File: src/rtl/cpu_clk_ctrl_pkg.sv
// Clock-controller state encodings, shared with CPU debug/monitor logic.
package cpu_clk_ctrl_pkg;

   localparam logic [2:0] ST_IDLE      = 3'd0;
   localparam logic [2:0] ST_RUN       = 3'd1;
   localparam logic [2:0] ST_STEP_ARM  = 3'd2;
   localparam logic [2:0] ST_STEP_DONE = 3'd3;
   localparam logic [2:0] ST_HALTED    = 3'd4;

   function automatic logic rise_of(input logic cur, input logic prev);
      return cur & ~prev;
   endfunction

endpackage

File: src/rtl/cpu_clk_ctrl_debounce.sv
// Step-button debouncer: accepts a new level once the raw input has disagreed with the
// accepted level for DEBOUNCE_CYCLES consecutive samples; output is registered.
module cpu_clk_ctrl_debounce #(
   parameter int DEBOUNCE_CYCLES = 4
) (
   input  logic clk,
   input  logic rst,
   input  logic btn_raw,
   output logic btn_db
);

   localparam int CNT_W = (DEBOUNCE_CYCLES > 1) ? $clog2(DEBOUNCE_CYCLES) : 1;
   localparam logic [CNT_W-1:0] RELOAD = CNT_W'(DEBOUNCE_CYCLES - 1);

   logic [CNT_W-1:0] cnt_d, cnt_q;
   logic             db_d, db_q;

   always_comb begin
      cnt_d = cnt_q;
      db_d  = db_q;
      if (btn_raw == db_q) begin
         cnt_d = RELOAD;
      end else if (cnt_q == '0) begin
         db_d  = btn_raw;
         cnt_d = RELOAD;
      end else begin
         cnt_d = cnt_q - 1'b1;
      end
   end

   always_ff @(posedge clk) begin
      if (rst) begin
         cnt_q <= RELOAD;
         db_q  <= 1'b0;
      end else begin
         cnt_q <= cnt_d;
         db_q  <= db_d;
      end
   end

   assign btn_db = db_q;

endmodule

File: src/rtl/cpu_clk_ctrl.sv
// Turns the clk_div2 output into paired one-cycle CPU enables with run/step/halt control.
// Edge seen in cycle t produces its pulse in cycle t+1; clk_en_n always follows its clk_en.
module cpu_clk_ctrl
   import cpu_clk_ctrl_pkg::*;
#(
   parameter int DEBOUNCE_CYCLES = 4
) (
   input  logic clk,
   input  logic rst,
   input  logic div_clk_in,
   input  logic run_mode,
   input  logic step_btn,
   input  logic hlt,
   output logic clk_en,
   output logic clk_en_n,
   output logic halted
);

   logic       div_q, btn_prev_q;
   logic [2:0] state_d, state_q;
   logic       pending_d, pending_q;
   logic       clk_en_d, clk_en_q;
   logic       clk_en_n_d, clk_en_n_q;
   logic       halted_d, halted_q;
   logic       btn_db, rise, fall, press;

   cpu_clk_ctrl_debounce #(.DEBOUNCE_CYCLES(DEBOUNCE_CYCLES)) u_debounce (
      .clk     (clk),
      .rst     (rst),
      .btn_raw (step_btn),
      .btn_db  (btn_db)
   );

   assign rise  = rise_of(div_clk_in, div_q);
   assign fall  = rise_of(div_q, div_clk_in);
   assign press = rise_of(btn_db, btn_prev_q);

   always_comb begin
      state_d    = state_q;
      clk_en_d   = 1'b0;
      clk_en_n_d = 1'b0;
      case (state_q)
         ST_IDLE: begin
            if (hlt)           state_d = ST_HALTED;
            else if (run_mode) state_d = ST_RUN;
            else if (press)    state_d = ST_STEP_ARM;
         end
         ST_RUN: begin
            // An open rise/fall pair must close before any mode change is honoured.
            if (pending_q)      clk_en_n_d = fall;
            else if (hlt)       state_d = ST_HALTED;
            else if (!run_mode) state_d = ST_IDLE;
            else                clk_en_d = rise;
         end
         ST_STEP_ARM: begin
            if (pending_q) begin
               if (fall) begin
                  clk_en_n_d = 1'b1;
                  state_d    = ST_STEP_DONE;
               end
            end else if (hlt) begin
               state_d = ST_HALTED;
            end else begin
               clk_en_d = rise;
            end
         end
         ST_STEP_DONE: begin
            if (hlt)          state_d = ST_HALTED;
            else if (!btn_db) state_d = ST_IDLE;
         end
         ST_HALTED: state_d = ST_HALTED;
         default:   state_d = ST_IDLE;
      endcase

      pending_d = pending_q;
      if (clk_en_d)        pending_d = 1'b1;
      else if (clk_en_n_d) pending_d = 1'b0;
      halted_d = (state_d == ST_HALTED);
   end

   always_ff @(posedge clk) begin
      if (rst) begin
         div_q      <= 1'b0;
         btn_prev_q <= 1'b0;
         state_q    <= ST_IDLE;
         pending_q  <= 1'b0;
         clk_en_q   <= 1'b0;
         clk_en_n_q <= 1'b0;
         halted_q   <= 1'b0;
      end else begin
         div_q      <= div_clk_in;
         btn_prev_q <= btn_db;
         state_q    <= state_d;
         pending_q  <= pending_d;
         clk_en_q   <= clk_en_d;
         clk_en_n_q <= clk_en_n_d;
         halted_q   <= halted_d;
      end
   end

   assign clk_en   = clk_en_q;
   assign clk_en_n = clk_en_n_q;
   assign halted   = halted_q;

endmodule
File: config.mk
export PLATFORM = asap7
export DESIGN_NAME = cpu_clk_ctrl
export DESIGN_NICKNAME = d
export VERILOG_FILES = /design/src/rtl/cpu_clk_ctrl_pkg.sv /design/src/rtl/cpu_clk_ctrl_debounce.sv /design/src/rtl/cpu_clk_ctrl.sv
export SDC_FILE = /design/constraint.sdc
export NUM_CORES = 1
export LEC_CHECK = 0
export BUFFER_PORTS_ARGS = -buffer_cell BUFx4_ASAP7_75t_R
export CORE_AREA = 0.8 0.8 4.9 5.1
export CORNER = BC
export CTS_CLUSTER_SIZE = 14
export DETAILED_ROUTE_END_ITERATION = 8
export DIE_AREA = 0 0 5.7 5.9
export PLACE_DENSITY = 0.69
export SYNTH_ARGS = -nofsm -noshare
export SYNTH_HDL_FRONTEND = slang
export SYNTH_SLANG_ARGS = --single-unit
export TNS_END_PERCENT = 10
File: constraint.sdc
# times in ps, capacitances in fF
create_clock -name clk -period 180 [get_ports clk]
set_input_delay 45 -clock clk [delete_from_list [all_inputs] [get_ports clk]]
set_output_delay 45 -clock clk [all_outputs]
set_load 5 [all_outputs]
# Word-level counts from Yosys, hierarchy flattened
# Cells that the tools add are included.
[classes]
mux = 24
add_sub_neg = 1
reduce_logical = 5
n_eq_ne = 6
bitwise = 7
[ops]
columns = ["cell", "count"]
rows = [
  ["$mux 3", 11],
  ["$pmux 3 s5", 1],
  ["$mux 1", 10],
  ["$eq 3x2->1 const B", 2],
  ["$eq 3x3->1 const B", 2],
  ["$not 1->1", 4],
  ["$pmux 1 s2", 2],
  ["$and 1x1->1", 3],
  ["$eq 3x1->1 const B", 1],
  ["$logic_not 3->1", 1],
  ["$reduce_or 3->1", 1],
  ["$logic_not 2->1", 1],
  ["$reduce_and 2->1", 1],
  ["$reduce_bool 2->1", 1],
  ["$sub 2x1->2 const B", 1],
  ["$eq 1x1->1", 1],
]
[word_totals]
wordCells = 52
out_inout_bits = 3
inputBits = 6
reg_bits = 12

# Logic depth before layout (Yosys ltp)
[depth]
ltp_word = 7
ltp_mapped = 6
mapped_depth_nobuf = 4

# Modules after synthesis
# From an unflattened synthesis, not the netlist that was laid out.
[hier_totals]
cells_unflattened = 59
hier_area_um2 = 7.932
[modules_own_cells]
columns = ["module", "seq_area_each_um2", "cells_each", "area_each_um2", "n_inst"]
rows = [
  ["cpu_clk_ctrl", 2.333, 47, 6.124, 1],
  ["cpu_clk_ctrl_debounce", 0.875, 12, 1.808, 1],
]

# Least setup slack after synthesis
# No wires, ideal clock.
[synth_path]
kind = "input -> register"
start = "in rst"
end = "reg pending_q"
setup_slack_ps = 29.0
required_ps = 165.0
n_path_buf = 2
cell_stages = 6
arrival_ps = 136.0
path_cell_list = "BUFx6f INVx5 AND5x1 OA211x2 BUFx6f AO21x2"
[synth_lines]
columns = ["element", "line", "text"]
rows = [
  ["start, declared", "cpu_clk_ctrl.sv:9", "input logic rst,"],
  ["end signal, assigned", "cpu_clk_ctrl.sv:94", "pending_q <= pending_d;"],
  ["end, declared", "cpu_clk_ctrl.sv:21", "logic pending_d, pending_q;"],
]

==> results.toml <==
[clock_tree]
clkSinkCount = 11
cts_inserted_buffers = 3
clk_pin_slew_ps = 16
clk_latency_ps = 30
clk_path_buf_depth = 2
post_cts_resize_count = 0
cts_max_level = 1
root_buffer = "BUFx2"
hold_buffers = 0
post-cts-setup-buffer-count = 0
cts_tree = "built"

[setup_path]
r2r_cells = 4
regToRegStartpoint = "state_q[0]"
required_ps = 135
slowest_delay_ps = 57
timing.critical_path.buf_inv = 2
crit_slowest_cell = "DFFHQNx1"
crit_fanout = 7
worstSetupStartpointType = "register"
r2r_end = "pending_q"
crit_family = "flip-flops"
end_kind = "output pin"
crit_chain = "INVx2 -> BUFx4"
regToRegSetupSlack_ps = 35
cp.arrival_ps = 122
path_class = "register to output pin"

[synth]
ys_seq_area_share_pct = 41.7
syn_area_per_cell_um2 = 0.132
ys_async_sr_fraction_pct = 0
synth_seq_cells = 11
yosysWarnings = 1
synth_top_cell_area_share_pct = 41.7
syn_area_um2 = 7.68
synthTopCellsByArea = "DFFHQNx1 (42%), NAND2x1 (5.7%), OR4x1 (5.3%)"
synth_top_area_cell = "DFFHQNx1"
synthTopCellsByCount = "DFFHQNx1 (11), INVx1 (7), NAND2x1 (5)"
synth_nets = 64
syn_inst = 58
synth_ff_type = "DFFHQNx1"
yosysMostFrequentCell = "DFFHQNx1"
synthDistinctLibCells = 22

[route]
via_count = 504
wl_per_cell_um = 1.07
drt_iter0_drc = 6
wl_um = 104
drt_pass1_iterations = 2
ant_nets = 0
drc = 0
viasPerCell = 5.20

[place]
place_congestion = 0.506
io_buffers = 8
post-dp-hpwl_um = 86.6

[power]
ir_drop_mv = 3.24
p_per_area_nw_per_um2 = 19400
p_leak_nw = 5.42
p_total_w = 0.000180

[worst_hold_path]
worstHoldStart = "rst"
hold_path.class = "input port to register"
holdPathEnd = "state_q[1]"
hold_depth = 2

[timing]
hold_slack_ps = 31.0
worstMarginPinSlew_ps = 48.2
fin_crit_sh_pct = 92.8
finalCriticalPeriod_ps = 167
maxSlewViolCount = 0
finClkSkew_ps = 2.08
setup_viol = 0
grt_setup_unrepaired = "no"
slew_headroom_pct = 85.0
hold_violations = 0
fmaxAchievable_mhz = 5980
fin_setup_tns_ps = 0

[final_layout]
fillers = 80
drive_gt1_share_pct = 35.8
seq_area_um2 = 3.21
diodes = 0
nets = 74
multi_input_area_um2 = 3.63
syn_to_final_growth_pct = 20.9

[global_routing]
grt_max_degree = 9
grt_pass1_wl_um = 186
grt_use_total_pct = 4.47
grt_pass1_vias = 487
grt-ovfl-total = 0

[status]
status = "completed"

[floorplan]
dieArea_um2 = 33.6
core_um2 = 16.4
pin_count = 9
num_rows = 15
die_y_um = 5.90
dieWidth_um = 5.70
initial_utilization_pct = 46.8

[run]
cap_violations = 0
==> report_power, final <==
| group | total, W | internal (W) | switching [W] |
|---|---|---|---|
| clock network | 0.0000606 | 0.0000295 | 0.0000311 |
| registers | 0.0000986 | 0.0000948 | 0.00000381 |
| logic | 0.0000211 | 0.0000118 | 0.00000926 |
| total | 0.000180 | 0.000136 | 0.0000441 |
==> layout by cell type, fill, tap and decap left out <==
cell,netlist,routed
DFFHQNx1,11,11
BUFx4,0,8
INVx1,7,7
NAND2x1,5,5
OR4x1,4,4
NOR2x1,4,4
BUFx2,0,4
OR3x1,3,3
XOR2x2,2,2
AO21x1,2,2
AOI21x1,2,2
AND3x1,2,2
OA21x2,2,2
AND2x2,2,2
OA211x2,2,2
INVx2,1,1
XNOR2x2,1,1
AO22x1,1,1
INVx5,1,1
AO221x1,1,1
AND5x1,1,1
AO21x2,1,1
==> per-layer routing <==
metal	up-vias	routed length (um)	global-route usage [%]
M1	211	-	-
M2	262	44	8.59
M3	22	47	8.58
M4	9	7	2.22
M5	0	5	2.63
M6	0	0	0
M7	-	0	0
==> area by class of cell <==
type,instances,area share (%)
multi-input combinational,35,39.1
sequential,11,34.5
tap,30,9.42
timing repair buffer,8,8.79
inverter,9,5.02
clock buffer,4,3.14
==> cell families (layout without fill, tap and decap cells) <==
logic type	after synthesis	after routing	share of synthesized area [%]
AO/OA/AOI/OAI	11	11	15.9
buffers and inverters	12	21	11.0
AND/OR/NAND/NOR	21	21	25.0
flip-flops	11	11	41.7
XOR/XNOR	3	3	6.26
==> per-stage QoR <==
step           worst slack, ps  util, %  cell area [um2]  std cells
2_1_floorplan             29.0        -             7.68         58
3_3_place_gp              26.6     54.8             9.00         93
3_5_place_dp              25.9     54.8             9.00         93
4_1_cts                   12.6     56.6             9.29         97
5_1_grt                   7.12     56.6             9.29         97
6_report                  12.9     56.6             9.29         97
==> worst max path at each step <==
stage	from	endpoint	slack [ps]	cells after the start
6_report	state_q[2]	halted	13	2
5_1_grt	state_q[2]	halted	7	2
4_1_cts	state_q[2]	halted	13	2
3_5_place_dp	rst	pending_q	26	5
3_3_place_gp	rst	pending_q	27	5
2_1_floorplan	rst	pending_q	29	6
==> state kept, by name, summed over array words and instances, names as in the netlist <==
| signal | count |
|---|---|
| u_debounce.btn_db | 1 |
| state_q | 3 |
| div_q | 1 |
| clk_en_n | 1 |
| btn_prev_q | 1 |
| pending_q | 1 |
| clk_en | 1 |
| u_debounce.cnt_q | 2 |
(Power assumes the default switching activity.)
